$ cat config.mk
export PLATFORM = ihp-sg13g2
export DESIGN_NAME = seq_mult8_ctrl_flat
export DESIGN_NICKNAME = d
export VERILOG_FILES = /design/src/rtl/seq_mult8_ctrl_if.sv /design/src/rtl/seq_mult8_ctrl.sv /design/src/flat_wrapper.sv
export SDC_FILE = /design/constraint.sdc
export NUM_CORES = 1
export LEC_CHECK = 0
export BUFFER_PORTS_ARGS = -buffer_cell sg13g2_buf_2
export CAP_MARGIN = 0
export CORE_UTILIZATION = 57
export CTS_CLUSTER_DIAMETER = 100
export DETAILED_ROUTE_END_ITERATION = 10
export GPL_TIMING_DRIVEN = 1
export PLACE_DENSITY_LB_ADDON = 0.15
export RECOVER_POWER = 25
export SYNTH_ARGS = -nofsm -noshare
export SYNTH_HDL_FRONTEND = slang
export SYNTH_SLANG_ARGS = --single-unit
$ cat constraint.sdc
create_clock -name clk -period 2.2 [get_ports clk]
set_clock_uncertainty 0.1 [all_clocks]
set_input_delay 0.22 -clock clk [delete_from_list [all_inputs] [get_ports clk]]
set_output_delay 0.22 -clock clk [all_outputs]
set_load 0.01 [all_outputs]
$ cat src/rtl/seq_mult8_ctrl_if.sv
// seq_mult8_ctrl_if
//   Bundles the request/response handshake of the sequential multiplier
//   together with the operand/result wires of the external 8-bit adder.
//   slave  : the multiplier controller side
//   master : the requester / adder side (drives start and operands, returns
//            the adder sum)
// Signals:
//   start, mcand, mplier   request and operands
//   busy, done, product    status and 16-bit result
//   add_a, add_b, add_cin  operands sent to the adder
//   add_y, add_cout        sum and carry returned by the adder
interface seq_mult8_ctrl_if #(
  parameter int WIDTH = 8
);
  logic               start;
  logic [WIDTH-1:0]   mcand;
  logic [WIDTH-1:0]   mplier;
  logic               busy;
  logic               done;
  logic [2*WIDTH-1:0] product;
  logic [WIDTH-1:0]   add_a;
  logic [WIDTH-1:0]   add_b;
  logic               add_cin;
  logic [WIDTH-1:0]   add_y;
  logic               add_cout;

  modport slave (
    input  start, mcand, mplier, add_y, add_cout,
    output busy, done, product, add_a, add_b, add_cin
  );

  modport master (
    output start, mcand, mplier, add_y, add_cout,
    input  busy, done, product, add_a, add_b, add_cin
  );
endinterface

$ cat src/rtl/seq_mult8_ctrl.sv
// seq_mult8_ctrl
//   Sequential 8x8 unsigned shift-and-add multiplier controller. One pass of
//   the external adder is used per multiplier bit; the adder result is
//   shifted right into a {acc, mq} register pair so that after WIDTH passes
//   the pair holds the full 2*WIDTH-bit product.
// Ports:
//   clk   rising-edge clock
//   rst   synchronous, active-high reset
//   bus   seq_mult8_ctrl_if.slave: start/mcand/mplier request, busy/done/
//         product status, add_a/add_b/add_cin to the adder, add_y/add_cout
//         back from it.
//
// State table
//   state   | meaning
//   --------+--------------------------------------------------------------
//   ST_IDLE | waiting for start; done pulse is cleared on every IDLE edge
//   ST_RUN  | one adder pass per edge, WIDTH passes in total
module seq_mult8_ctrl #(
  parameter int WIDTH = 8,
  parameter int CNT_W = 4
) (
  input  logic             clk,
  input  logic             rst,
  seq_mult8_ctrl_if.slave  bus
);

  typedef enum logic [0:0] {
    ST_IDLE = 1'b0,
    ST_RUN  = 1'b1
  } state_t;

  localparam logic [CNT_W-1:0] CNT_LAST = CNT_W'(WIDTH - 1);

  state_t             state, state_nxt;
  logic [WIDTH-1:0]   acc, acc_nxt;
  logic [WIDTH-1:0]   mq, mq_nxt;
  logic [WIDTH-1:0]   mc, mc_nxt;
  logic [CNT_W-1:0]   cnt, cnt_nxt;
  logic               busy, busy_nxt;
  logic               done, done_nxt;
  logic [2*WIDTH-1:0] product, product_nxt;

  // Partial product after this pass: the adder's 9-bit sum becomes the new
  // upper half and the retired multiplier bit drops off the bottom of mq.
  logic [2*WIDTH-1:0] shifted;

  assign shifted = {bus.add_cout, bus.add_y, mq[WIDTH-1:1]};

  // Adder drive is purely combinational from registers so it is valid in
  // every cycle, including IDLE.
  assign bus.add_a   = acc;
  assign bus.add_b   = mq[0] ? mc : '0;
  assign bus.add_cin = 1'b0;

  assign bus.busy    = busy;
  assign bus.done    = done;
  assign bus.product = product;

  always_ff @(posedge clk) begin
    if (rst) begin
      state   <= ST_IDLE;
      acc     <= '0;
      mq      <= '0;
      mc      <= '0;
      cnt     <= '0;
      busy    <= 1'b0;
      done    <= 1'b0;
      product <= '0;
    end else begin
      state   <= state_nxt;
      acc     <= acc_nxt;
      mq      <= mq_nxt;
      mc      <= mc_nxt;
      cnt     <= cnt_nxt;
      busy    <= busy_nxt;
      done    <= done_nxt;
      product <= product_nxt;
    end
  end

  always_comb begin
    state_nxt   = state;
    acc_nxt     = acc;
    mq_nxt      = mq;
    mc_nxt      = mc;
    cnt_nxt     = cnt;
    busy_nxt    = busy;
    done_nxt    = 1'b0;
    product_nxt = product;

    unique case (state)
      ST_IDLE: begin
        // Accepting here also covers the done cycle, so a held start gives
        // back-to-back runs separated by a single IDLE cycle.
        if (bus.start) begin
          mc_nxt    = bus.mcand;
          mq_nxt    = bus.mplier;
          acc_nxt   = '0;
          cnt_nxt   = '0;
          busy_nxt  = 1'b1;
          state_nxt = ST_RUN;
        end
      end

      ST_RUN: begin
        {acc_nxt, mq_nxt} = shifted;
        cnt_nxt           = cnt + 1'b1;
        if (cnt == CNT_LAST) begin
          product_nxt = shifted;
          busy_nxt    = 1'b0;
          done_nxt    = 1'b1;
          state_nxt   = ST_IDLE;
        end
      end

      default: begin
        state_nxt = ST_IDLE;
        busy_nxt  = 1'b0;
      end
    endcase
  end

endmodule

$ cat src/flat_wrapper.sv
// flat-port wrapper written by rule: the top's interface ports become plain ports
module seq_mult8_ctrl_flat 
#(
  parameter int WIDTH = 8,
  parameter int CNT_W = 4
)
  (clk, rst, bus_start, bus_mcand, bus_mplier, bus_add_y, bus_add_cout, bus_busy, bus_done, bus_product, bus_add_a, bus_add_b, bus_add_cin);
  seq_mult8_ctrl_if #(.WIDTH(WIDTH)) bus_i ();
  input  logic clk;
  input  logic rst;
  input wire logic [$bits(bus_i.start)-1:0] bus_start;
  input wire logic [$bits(bus_i.mcand)-1:0] bus_mcand;
  input wire logic [$bits(bus_i.mplier)-1:0] bus_mplier;
  input wire logic [$bits(bus_i.add_y)-1:0] bus_add_y;
  input wire logic [$bits(bus_i.add_cout)-1:0] bus_add_cout;
  output wire logic [$bits(bus_i.busy)-1:0] bus_busy;
  output wire logic [$bits(bus_i.done)-1:0] bus_done;
  output wire logic [$bits(bus_i.product)-1:0] bus_product;
  output wire logic [$bits(bus_i.add_a)-1:0] bus_add_a;
  output wire logic [$bits(bus_i.add_b)-1:0] bus_add_b;
  output wire logic [$bits(bus_i.add_cin)-1:0] bus_add_cin;
  assign bus_i.start = bus_start;
  assign bus_i.mcand = bus_mcand;
  assign bus_i.mplier = bus_mplier;
  assign bus_i.add_y = bus_add_y;
  assign bus_i.add_cout = bus_add_cout;
  assign bus_busy = bus_i.busy;
  assign bus_done = bus_i.done;
  assign bus_product = bus_i.product;
  assign bus_add_a = bus_i.add_a;
  assign bus_add_b = bus_i.add_b;
  assign bus_add_cin = bus_i.add_cin;
  seq_mult8_ctrl #(.WIDTH(WIDTH), .CNT_W(CNT_W)) u_core (.clk(clk), .rst(rst), .bus(bus_i));
endmodule
Word level (Yosys, flattened, before mapping):

Cells that the tools add are included.

* memory bits (read-only): 0
* input port bits: 28
* logic and storage cells: 31
* bits in writable memories: 0
* output and inout bits: 35
* memories kept: 0
* flip-flop bits (word level): 47
* bits in latches: 0

* div/mod/pow operators: 0
* shifts and indexed selects: 0
* magnitude comparators: 0
* eq/ne operators: 3
* bitwise gates (word level): 1
* multipliers: 0
* add/sub/neg operators: 1
* muxes and demuxes: 14
* reduce and logical (&&, ||, !) cells: 4

Operators with widths (count)
* one-hot mux 8 bit (2 select lines): 2
* two-way mux 8 bit: 3
* one-hot mux 4 bit (2 select lines): 1
* AND reduction 2 bit: 3
* two-way mux 1 bit: 5
* adder 4 x 1 -> 4 bit (second input constant): 1
* equality test 4 x 3 -> 1 bit (second input constant): 1
* two-way mux 4 bit: 1
* != test 2 bit (second input constant): 2
* one-hot mux 1 bit (2 select lines): 2
* OR reduction 2 bit: 1
* NOT 1 bit: 1

Logic depth before layout (Yosys ltp):

Gate-level depths: netlist of the first run.

* depth in word-level cells: 3
* depth in mapped cells: 6
* depth with buffers taken out: 3

Worst setup path after synthesis of the first run:

No wires, ideal clock.

* path kind: reg2reg
* start: register u_core.state
* end: register u_core.product[10] (netlist: u_core.bus.product[10])
* library setup time: 119 ps
* cell stages (with the launch flop): 6
* data arrival time: 742 ps
* path buffers: 2
* path slack: 1239 ps
* path through: dfrbpq_1 buf_8 and4_1 a21oi_2 buf_8 a21o_1

* longest elaborated chain between the ends: 1

RTL lines
* from (decl): line seq_mult8_ctrl.sv:34 `state_t state, state_nxt;`
* from (signal assigned): line seq_mult8_ctrl.sv:70 `state <= state_nxt;`
* AND reduction 2 bit (no line)
* to (signal assigned): line seq_mult8_ctrl.sv:77 `product <= product_nxt;`
* to (decl): line seq_mult8_ctrl.sv:41 `logic [2*WIDTH-1:0] product, product_nxt;`

Every way passes these cells.
A chain may end at the register's enable or synchronous reset.

Worst setup path in the final report of the first run:

* start: register u_core.state
* end: register u_core.product[13] (netlist: u_core.bus.product[13])

The elaborated chain is that of the path after synthesis.

==> qor.yml, run 1 <==
outcome: "finished clean"
max_freq_mhz: 713
powerDensity_nw_per_um2: 328
synthCells: 229
dieArea_um2: 14300
wirelength_um: 7500
worstPathRequired_ns: 2.21
cts_tree: "done"
grt_max_degree: 9
synth_flop_cell: "dfrbpq_1"
drv_fanout: 0
drive_above_1_share: 0.151
period_needed_ns: 1.40
cp-start-kind: "flop"
power_frac_seq: 0.728
crit_type: "reg -> reg"
ys_types: 28
globalRouteOverflowTotal: 0
cts_resized: 0
postCtsHoldBufs: 0
hold_path_class: "in -> reg"
ioPinCount: 63
synthMostInstantiatedCell: "dfrbpq_1"
coreArea_um2: 6670
setup_tns_ns: 0
drc: 0
clockPowerShare: 0.198
portBuffers: 61
grt_antenna_before_repair: 0
cts.sinks: 47
post_drt_wl_per_cell_um: 21.4
clock_latency_ns: 0.22
pwr-share-comb: 0.074
clk_pin_slew_ns: 0.04
clockBufferDepth: 2
placementRows: 21
r2r_setup_slack_ns: 0.80
htreeDepth: 3
power_leakage_nw: 126
gp_congestion: 0.489
crit_family: "simple AND/OR/NAND/NOR gates"
finalWorstSetupSlack_ns: 0.798
antenna_cells: 0
hold_ws_ns: 0.0632
maxSlewViolCount: 0
cp.arrival_ns: 1.41
viasPerCell: 5.26
slew_headroom: 0.877
vias: 1847
place_hpwl_um: 6030
antenna_left: 0
rsz0062_at_grt: "no"
syn2layout_area_growth_pct: 23.3
cp-end-kind: "flop"
path_max_fanout: 8
drv_cap: 0
clk_root_buffer_cell: "buf_4"
ys_top_cells_by_count: "dfrbpq_1, nor2_1, inv_1, nand2_1, a21o_1"
grt_pass1_vias: 1932
grt_pass1_wl_um: 12000
syn-cell-area_um2: 4070
yosys_warnings: 1
switchingPower_uw: 256
path_common_cell: "buf_1"
crit_chain: "nand4_1 > buf_1 > buf_1 > nor4_1 > a21o_1"
ys_top_cells_by_area: "dfrbpq_1, a21o_1, nor4_1, nor2_1, mux2_1"
chipHeight_um: 120
switching_share: 0.155
finalSetupViolations: 0
irDropWorstVdd_v: 0.00491
final_hold_viol_count: 0
synth_top_area_share: 0.566
crit_slowest_cell: "nand4_1"
grt_usage: 0.0755
tapCellCount: 0
worst_pin_slew_ns: 0.309
start_util: 0.611
p_int_mw: 1.39
pre_cts_ws_ns: 0.811
seq_area_frac_synth: 0.566
fin_nets: 380
cts_buffers: 9
drt_pass1_iterations: 4
finalCritPeriodShare: 0.637
yosys.area.top_type: "dfrbpq_1"
postSynthAreaPerCell_um2: 17.8
yosys_register_bits: 47
postCtsSetupRepairBufs: 0
drt-initial-drc-count: 83
cp_num_buf_inv: 2
die-width_um: 120
max_stage_delay_ns: 0.32
-- power by group through the flow --
stage               Combinational, mW  Sequential [mW]  Clock [mW]
floorplan                      0.0803             1.21           0
global placement                0.118             1.21           0
detailed placement              0.121             1.22           0
CTS                             0.122             1.20       0.337
global route                    0.137             1.20       0.366
finish                          0.122             1.20       0.327
-- registers in the layout, summed over array words and instances (netlist names) --
register	cells
u_core.bus.add_a	8
u_core.bus.busy	1
u_core.bus.done	1
u_core.bus.product	16
u_core.cnt	4
u_core.mc	8
u_core.mq	8
u_core.state	1
-- stage by stage --
stage	power [mW]	util	instances	cell area (µm²)
2_1_floorplan	1.29	-	275	4410
3_3_place_gp	1.33	0.738	341	4920
3_5_place_dp	1.34	0.738	341	4920
4_1_cts	1.66	0.758	351	5050
5_1_grt	1.70	0.753	351	5020
6_report	1.65	0.753	351	5020
-- per-layer routing --
metal   vias to the layer above  global-route usage  share of wire  wire length [µm]
Metal5                        -                   0              0                 0
Metal4                        0                   0          0.023               171
Metal3                       45               0.112           0.43              3190
Metal2                      798               0.200           0.55              4140
Metal1                     1004                   -              -                 -
-- path summary, 6_finish.rpt --
path                                                 from                                   to  depth (start not counted)
worst max-delay path              u_core.state$_SDFF_PP0_  u_core.bus.product[13]$_SDFFE_PP0P_                          5
worst min-delay path                         bus_mcand[4]            u_core.mc[4]$_SDFFE_PP0P_                          3
worst max register to register    u_core.state$_SDFF_PP0_  u_core.bus.product[13]$_SDFFE_PP0P_                          5
worst min register to register  u_core.mc[4]$_SDFFE_PP0P_            u_core.mc[4]$_SDFFE_PP0P_                          2
-- layout make-up --
cell class / instances / area, µm²
sequential: 47 / 2300
inverter: 19 / 103
multi-input combinational: 144 / 1450
clock inverter: 1 / 5.44
timing repair buffer: 83 / 677
tie: 48 / 348
clock buffer: 9 / 131
fill: 316 / 1650
-- cells by family (layout without fill, tap and decap cells) --
| group | after synthesis | in the layout | synth area share |
|---|---|---|---|
| other cells | 2 | 48 | 0.00357 |
| mux | 8 | 8 | 0.0357 |
| compound gates | 46 | 46 | 0.124 |
| flops | 47 | 47 | 0.566 |
| buf+inv | 36 | 112 | 0.0744 |
| simple gates | 90 | 90 | 0.197 |
-- layout by cell type (no fill, tap or decap), drive strengths merged --
| cell type | instances |
|---|---|
| nor4 | 16 |
| tiehi | 47 |
| nor2b | 13 |
| nand4 | 1 |
| tielo | 1 |
| a21oi | 11 |
| nand3 | 1 |
| a22oi | 8 |
| nand2 | 18 |
| a21o | 16 |
| nor2 | 21 |
| mux2 | 8 |
| dfrbpq | 47 |
| buf | 92 |
| o21ai | 9 |
| nand2b | 8 |
| a221oi | 2 |
| and2 | 8 |
| inv | 20 |
| nand3b | 1 |
| nor3 | 2 |
| and4 | 1 |
-- worst reg2reg max path, stage by stage, from the launching register on --
cell and delay [ns]:
dfrbpq_1 0.25, nand4_1 0.32, buf_1 0.19, buf_1 0.17, nor4_1 0.15, a21o_1 0.11
(Power assumes the default switching activity.)
==> run 2, diff against run 1 <==
--- a/config.mk
+++ b/config.mk
@@ -5,9 +5,10 @@
 export SDC_FILE = /design/constraint.sdc
 export NUM_CORES = 1
 export LEC_CHECK = 0
+export ABC_AREA = 1
 export BUFFER_PORTS_ARGS = -buffer_cell sg13g2_buf_2
 export CAP_MARGIN = 0
-export CORE_UTILIZATION = 57
+export CORE_UTILIZATION = 52
 export CTS_CLUSTER_DIAMETER = 100
 export DETAILED_ROUTE_END_ITERATION = 10
 export GPL_TIMING_DRIVEN = 1
==> constraint.sdc (replaced) <==
create_clock -name clk -period 1.3 [get_ports clk]
set_clock_uncertainty 0.1 [all_clocks]
set_input_delay 0.13 -clock clk [delete_from_list [all_inputs] [get_ports clk]]
set_output_delay 0.13 -clock clk [all_outputs]
set_load 0.01 [all_outputs]
==> run 2 against run 1 <==
Effect of this change:
- first-iteration DRC count fell by 34%
- combinational power rose by 59%
- worst setup slack got worse by 0.69 ns
- core utilization fell by 2.6 points
- via count fell by 3.8%
- synthesized area fell by 7.0%
- worst hold slack improved by 0.035 ns
- cell count rose by 4.0%
- clock power rose by 70%
- largest cell class unchanged
- highest routed layer unchanged
==> qor.yml, run 2 <==
dp.cells: 329  # -3.5%
postCtsSetupRepairBufs: 0  # unchanged
hold_ws_ns: 0.0982  # +0.0350 ns
maxSlewViolCount: 0  # unchanged
coreArea_um2: 7070  # +6.0%
crit_chain: "nor2_2 > a22oi_1 > a21oi_1 > dlygate4sd3_1"
drv_cap: 0  # unchanged
cts.sinks: 47  # unchanged
clk_root_buffer_cell: "buf_4"
fin_nets: 394  # +3.7%
rsz0062_at_grt: "no"
max_stage_delay_ns: 0.37  # +0.05 ns
worstPathRequired_ns: 1.31  # -0.90 ns
drc: 0  # unchanged
setup_tns_ns: 0  # unchanged
final_cell_mix: "nand2_1, dfrbpq_1, tiehi"
ys_top_cells_by_area: "dfrbpq_1, nand2_1, a22oi_1, nand3_1, buf_8"
grt_antenna_before_repair: 0  # unchanged
wl_metal2_um: 4100  # -1.1%
finalCritPeriodShare: 0.918  # +0.280
post_drt_wl_per_cell_um: 19.7  # -8.0%
cts_resized: 0  # unchanged
drive_above_1_share: 0.170  # +0.0189
grt_usage: 0.0707  # -0.00480
drt-initial-drc-count: 55  # -34%
postSynthAreaPerCell_um2: 17.4  # -2.3%
metal3_wirelength_um: 2910  # -8.9%
gp_congestion: 0.504  # +3.1%
finalPower_mw: 2.78  # +68%
fin_area_um2: 5130  # +2.3%
globalRouteOverflowTotal: 0  # unchanged
clockPowerShare: 0.200  # +0.002
grt_pass1_wl_um: 11200  # -6.8%
viasPerCell: 4.87  # -7.5%
dieArea_um2: 14500  # +1.4%
ys_types: 23  # -18%
antenna_left: 0  # unchanged
antenna_cells: 0  # unchanged
crit_family: "buffers and inverters"
switchingPower_uw: 415  # +62%
dr_wl_metal4_um: 178  # +4.1%
cts_buffers: 9  # unchanged
power_leakage_nw: 150  # +19%
placementRows: 22  # +4.8%
max_freq_mhz: 838  # +18%
ys_top_cells_by_count: "nand2_1, dfrbpq_1, inv_1, nand3_1, a22oi_1"
yosys_warnings: 1  # unchanged
die-width_um: 120  # +0.70%
crit_type: "reg -> reg"
seq_area_frac_synth: 0.608  # +0.0423
drt_pass1_iterations: 4  # unchanged
layout_commonest_cell: "nand2_1"
finalSetupViolations: 0  # unchanged
synth_top_area_share: 0.608  # +0.0423
cts_tree: "done"
irDropWorstVdd_v: 0.00398  # -19%
cp.arrival_ns: 1.21  # -0.20 ns
fin_cells: 365  # +4.0%
drv_fanout: 0  # unchanged
p_int_mw: 2.36  # +70%
final_hold_viol_count: 0  # unchanged
finalWorstSetupSlack_ns: 0.107  # -0.691 ns
power_frac_seq: 0.730  # +0.002
powerDensity_nw_per_um2: 541  # +65%
synth_flop_cell: "dfrbpq_1"
period_needed_ns: 1.19  # -0.209 ns
syn-cell-area_um2: 3790  # -7.0%
worst_pin_slew_ns: 0.261  # -0.0487 ns
ioPinCount: 63  # unchanged
place_hpwl_um: 5390  # -11%
clock_latency_ns: 0.23  # about the same
largest_register_ffs: 16  # unchanged
outcome: "finished clean"
clk_pin_slew_ns: 0.05  # about the same
grt_pass1_vias: 1799  # -6.9%
htreeDepth: 3  # unchanged
grt_max_degree: 9  # unchanged
start_util: 0.536  # -0.0744
synthCells: 218  # -4.8%
tapCellCount: 0  # unchanged
portBuffers: 61  # unchanged
chipHeight_um: 120  # +0.70%
top_register: "u_core.bus.product"
yosys_register_bits: 47  # unchanged
crit_slowest_cell: "dlygate4sd3_1"
cp_num_buf_inv: 1  # -1
syn2layout_area_growth_pct: 35.5
pwr-share-comb: 0.070  # -0.004
hold_path_class: "in -> reg"
switching_share: 0.149  # -0.00603
pre_cts_ws_ns: 0.139  # -0.672 ns
wirelength_um: 7180  # -4.3%
cp-start-kind: "flop"
cp-end-kind: "flop"
slew_headroom: 0.896  # +0.0194
final_util: 0.727  # -0.0262
synthMostInstantiatedCell: "nand2_1"
yosys.area.top_type: "dfrbpq_1"
dpl_cell_area_um2: 4610  # -6.3%
top_layer_used: "Metal4"
vias: 1777  # -3.8%
path_max_fanout: 8  # unchanged
clockBufferDepth: 2  # unchanged
## run 2: cell types whose count changed after synthesis, sizes merged, moves of 8 or more
cell | previous run | this run
a22oi | 8 | 16
nand2 | 18 | 64
nor2b | 13 | 2
mux2 | 8 | 0
nor2 | 21 | 12
nand3 | 1 | 18
a21o | 16 | 0
nor4 | 16 | 1
and2 | 8 | 0
## run 2: worst paths after layout
path	to	slack (ns)	cells past startpoint	startpoint
worst max-delay path	u_core.mq[0]$_SDFFE_PP0P_	0.11	4	u_core.state$_SDFF_PP0_
worst min-delay path	u_core.state$_SDFF_PP0_	0.1	3	bus_start
worst max register to register	u_core.mq[0]$_SDFFE_PP0P_	0.11	4	u_core.state$_SDFF_PP0_
worst min register to register	u_core.bus.product[8]$_SDFFE_PP0P_	0.19	2	u_core.bus.product[8]$_SDFFE_PP0P_
## run 2: layout make-up
| cell class | count | area, µm² |
|---|---|---|
| repair buffers | 103 | 1070 |
| clock buffers | 9 | 131 |
| clock inverters | 1 | 5.44 |
| inverters | 22 | 127 |
| multi-input cells | 135 | 1150 |
| fillers | 345 | 1930 |
| tie cells | 48 | 348 |
| flip-flops and latches | 47 | 2300 |
## run 2: kinds of logic after synthesis
group / count (synthesis) / synth area share
flops: 47 / 0.608
compound gates: 35 / 0.0913
other cells: 2 / 0.00383
simple gates: 100 / 0.212
buf+inv: 34 / 0.0848
## run 2: tightest hold or removal path: stages
cell and delay, ns:
buf_2 0.06, nor2_2 0.07, nor2_1 0.09
## run 2: layer usage
metal | GRT usage | up-vias
Metal3 | 0.101 | 33
Metal4 | 0 | 0
Metal2 | 0.193 | 756
Metal1 | - | 988
Metal5 | 0 | -
## run 2: what timing repair did
| action | in CTS | in global routing |
|---|---|---|
| endpoints found under the hold margin | 28 | 0 |
| setup endpoints to repair | 0 | 0 |
| hold buffers | 26 | 0 |
## run 2: power groups by stage
stage / Sequential [mW] / Combinational, mW / Clock (mW)
2_1_floorplan: 2.05 / 0.0931 / 0
3_3_place_gp: 2.05 / 0.142 / 0
3_5_place_dp: 2.05 / 0.145 / 0
4_1_cts: 2.03 / 0.192 / 0.567
5_1_grt: 2.03 / 0.215 / 0.622
6_report: 2.03 / 0.194 / 0.555
==> run 3, diff against run 2 <==
--- a/config.mk
+++ b/config.mk
@@ -5,10 +5,10 @@
 export SDC_FILE = /design/constraint.sdc
 export NUM_CORES = 1
 export LEC_CHECK = 0
-export ABC_AREA = 1
+export ABC_AREA = 0
 export BUFFER_PORTS_ARGS = -buffer_cell sg13g2_buf_2
 export CAP_MARGIN = 0
-export CORE_UTILIZATION = 52
+export CORE_UTILIZATION = 53
 export CTS_CLUSTER_DIAMETER = 100
 export DETAILED_ROUTE_END_ITERATION = 10
 export GPL_TIMING_DRIVEN = 1
==> run 3 against run 2 <==
Effect of this change:
- power rose by 1.1%
- largest power group unchanged
- worst setup slack improved by 0.049 ns
- sequential power barely moved
- critical path depth rose by 1
- critical endpoint is now u_core.bus.product[10]$_SDFFE_PP0P_
- non-clock buffer count fell by 5
- routed wire length rose by 6.1%
- worst hold slack got worse by 0.085 ns
==> qor.yml, run 3 (synthesized netlist as in run 1, its figures left out) <==
outcome: "finished clean"
reg2reg_depth: 5  # +1
die-width_um: 123  # +1.9%
htreeDepth: 3  # unchanged
antenna_cells: 0  # unchanged
cp.arrival_ns: 1.15  # -0.06 ns
cp_num_buf_inv: 2  # +1
irDropWorstVdd_v: 0.00399  # +0.43%
grt_antenna_before_repair: 0  # unchanged
crit_chain: "nand4_1 > buf_1 > buf_1 > nor4_1 > a21o_1"
worstPathRequired_ns: 1.31  # about the same
slew_headroom: 0.916  # +0.0198
period_needed_ns: 1.14  # -0.0488 ns
dp.cells: 342  # +4.0%
cp.depth: 5  # +1
syn2layout_area_growth_pct: 29.1
top_usage_layer: "Metal2"
coreArea_um2: 7260  # +2.8%
cts_tree: "done"
path_common_cell: "buf_1"
cts.sinks: 47  # unchanged
cts_buffers: 9  # unchanged
drive_above_1_share: 0.150  # -0.0196
fin_cells: 366  # +0.27%
cp-start-kind: "flop"
grt_usage: 0.0722  # +0.00152
postCtsHoldBufs: 14  # -46%
finalCritPeriodShare: 0.880  # -0.0375
max_stage_delay_ns: 0.25  # -0.12 ns
final_cell_mix: "dfrbpq_1, tiehi, buf_2"
dieArea_um2: 15000  # +3.8%
cp-end-kind: "flop"
path_max_fanout: 7  # -1
start_util: 0.560  # +0.0242
final_hold_viol_count: 0  # unchanged
viasPerCell: 5.05  # +3.7%
clk_root_buffer_cell: "buf_4"
hold_depth: 3  # unchanged
largest_register_ffs: 16  # unchanged
finalSetupViolations: 0  # unchanged
power_leakage_nw: 150  # about the same
finalWorstSetupSlack_ns: 0.156  # +0.0488 ns
gp_congestion: 0.504  # about the same
finalPower_mw: 2.81  # +1.1%
portBuffers: 61  # unchanged
worst_pin_slew_ns: 0.211  # -0.0497 ns
place_hpwl_um: 5920  # +9.8%
hold_path_class: "in -> reg"
chipHeight_um: 123  # +1.9%
crit_type: "reg -> reg"
crit_slowest_cell: "dfrbpq_1"
clockBufferDepth: 2  # unchanged
vias: 1848  # +4.0%
cts_resized: 0  # unchanged
metal3_usage: 0.103  # +0.00250
globalRouteOverflowTotal: 0  # unchanged
clock_latency_ns: 0.22  # about the same
ioPinCount: 63  # unchanged
postCtsSetupRepairBufs: 0  # unchanged
drc: 0  # unchanged
tapCellCount: 0  # unchanged
drt-initial-drc-count: 70  # +27%
crit_family: "buffers and inverters"
grt_pass1_wl_um: 12300  # +9.5%
fin_nets: 395  # +0.25%
post_drt_wl_per_cell_um: 20.8  # +5.8%
drv_cap: 0  # unchanged
drv_fanout: 0  # unchanged
powerDensity_nw_per_um2: 534  # -1.3%
max_freq_mhz: 874  # +4.3%
setup_tns_ns: 0  # unchanged
grt_pass1_vias: 1943  # +8.0%
use_metal4: 0  # unchanged
rsz0062_at_grt: "no"
wirelength_um: 7620  # +6.1%
maxSlewViolCount: 0  # unchanged
pre_cts_ws_ns: 0.200  # +0.0615 ns
grtUsagemetal2: 0.197  # +0.00448
grt_max_degree: 9  # unchanged
clk_pin_slew_ns: 0.04  # about the same
drt_pass1_iterations: 4  # unchanged
top_register: "u_core.bus.product"
placementRows: 22  # unchanged
antenna_left: 0  # unchanged
## run 3: cell count changes in the layout (fill, tap and decap cells not counted), sizes merged, moves of 2 or more
cell	change
a21o	+16
and2	+8
a22oi	-8
nand2b	+7
nor4	+15
buf	+7
dlygate4sd3	-12
nand2	-46
mux2	+8
nor2	+9
inv	-3
nand3	-17
a221oi	+2
nor2b	+11
## run 3: area by class of cell
| cell class | count | area [µm²] |
|---|---|---|
| Timing Repair Buffer | 98 | 916 |
| Inverter | 19 | 103 |
| Tie cell | 48 | 348 |
| Fill cell | 357 | 2010 |
| Multi-Input combinational cell | 144 | 1450 |
| Sequential cell | 47 | 2300 |
| Clock buffer | 9 | 131 |
| Clock inverter | 1 | 5.44 |
## run 3: layer usage
layer	up-vias	routed length (µm)
Metal3	29	3090
Metal2	789	4450
Metal4	0	83
Metal1	1030	-
Metal5	-	0
## run 3: power breakdown
part           switching (mW)  internal, mW
logic                   0.119         0.112
registers              0.0201          2.01
clock network           0.288         0.256
## run 3: per-stage QoR
step,hold WS [ns],utilization,cell area [µm²]
global route,0.00746,0.724,5260
floorplan,0.134,-,4410
CTS,0.00586,0.729,5290
finish,0.0130,0.724,5260
global placement,0.186,0.678,4930
detailed placement,0.191,0.678,4930
## run 3: final timing paths
path                                                 start                                   to  slack [ns]
worst min register to register   u_core.mc[4]$_SDFFE_PP0P_            u_core.mc[4]$_SDFFE_PP0P_        0.20
worst max register to register  u_core.cnt[0]$_SDFFE_PP0P_  u_core.bus.product[10]$_SDFFE_PP0P_        0.16
worst max-delay path            u_core.cnt[0]$_SDFFE_PP0P_  u_core.bus.product[10]$_SDFFE_PP0P_        0.16
worst min-delay path                          bus_add_y[5]     u_core.bus.add_a[4]$_SDFFE_PP0P_        0.01
## run 3: worst register-to-register path: stages (launching register included)
cell and delay [ns]:
dfrbpq_1 0.25, nand4_1 0.16, buf_1 0.16, buf_1 0.14, nor4_1 0.13, a21o_1 0.10
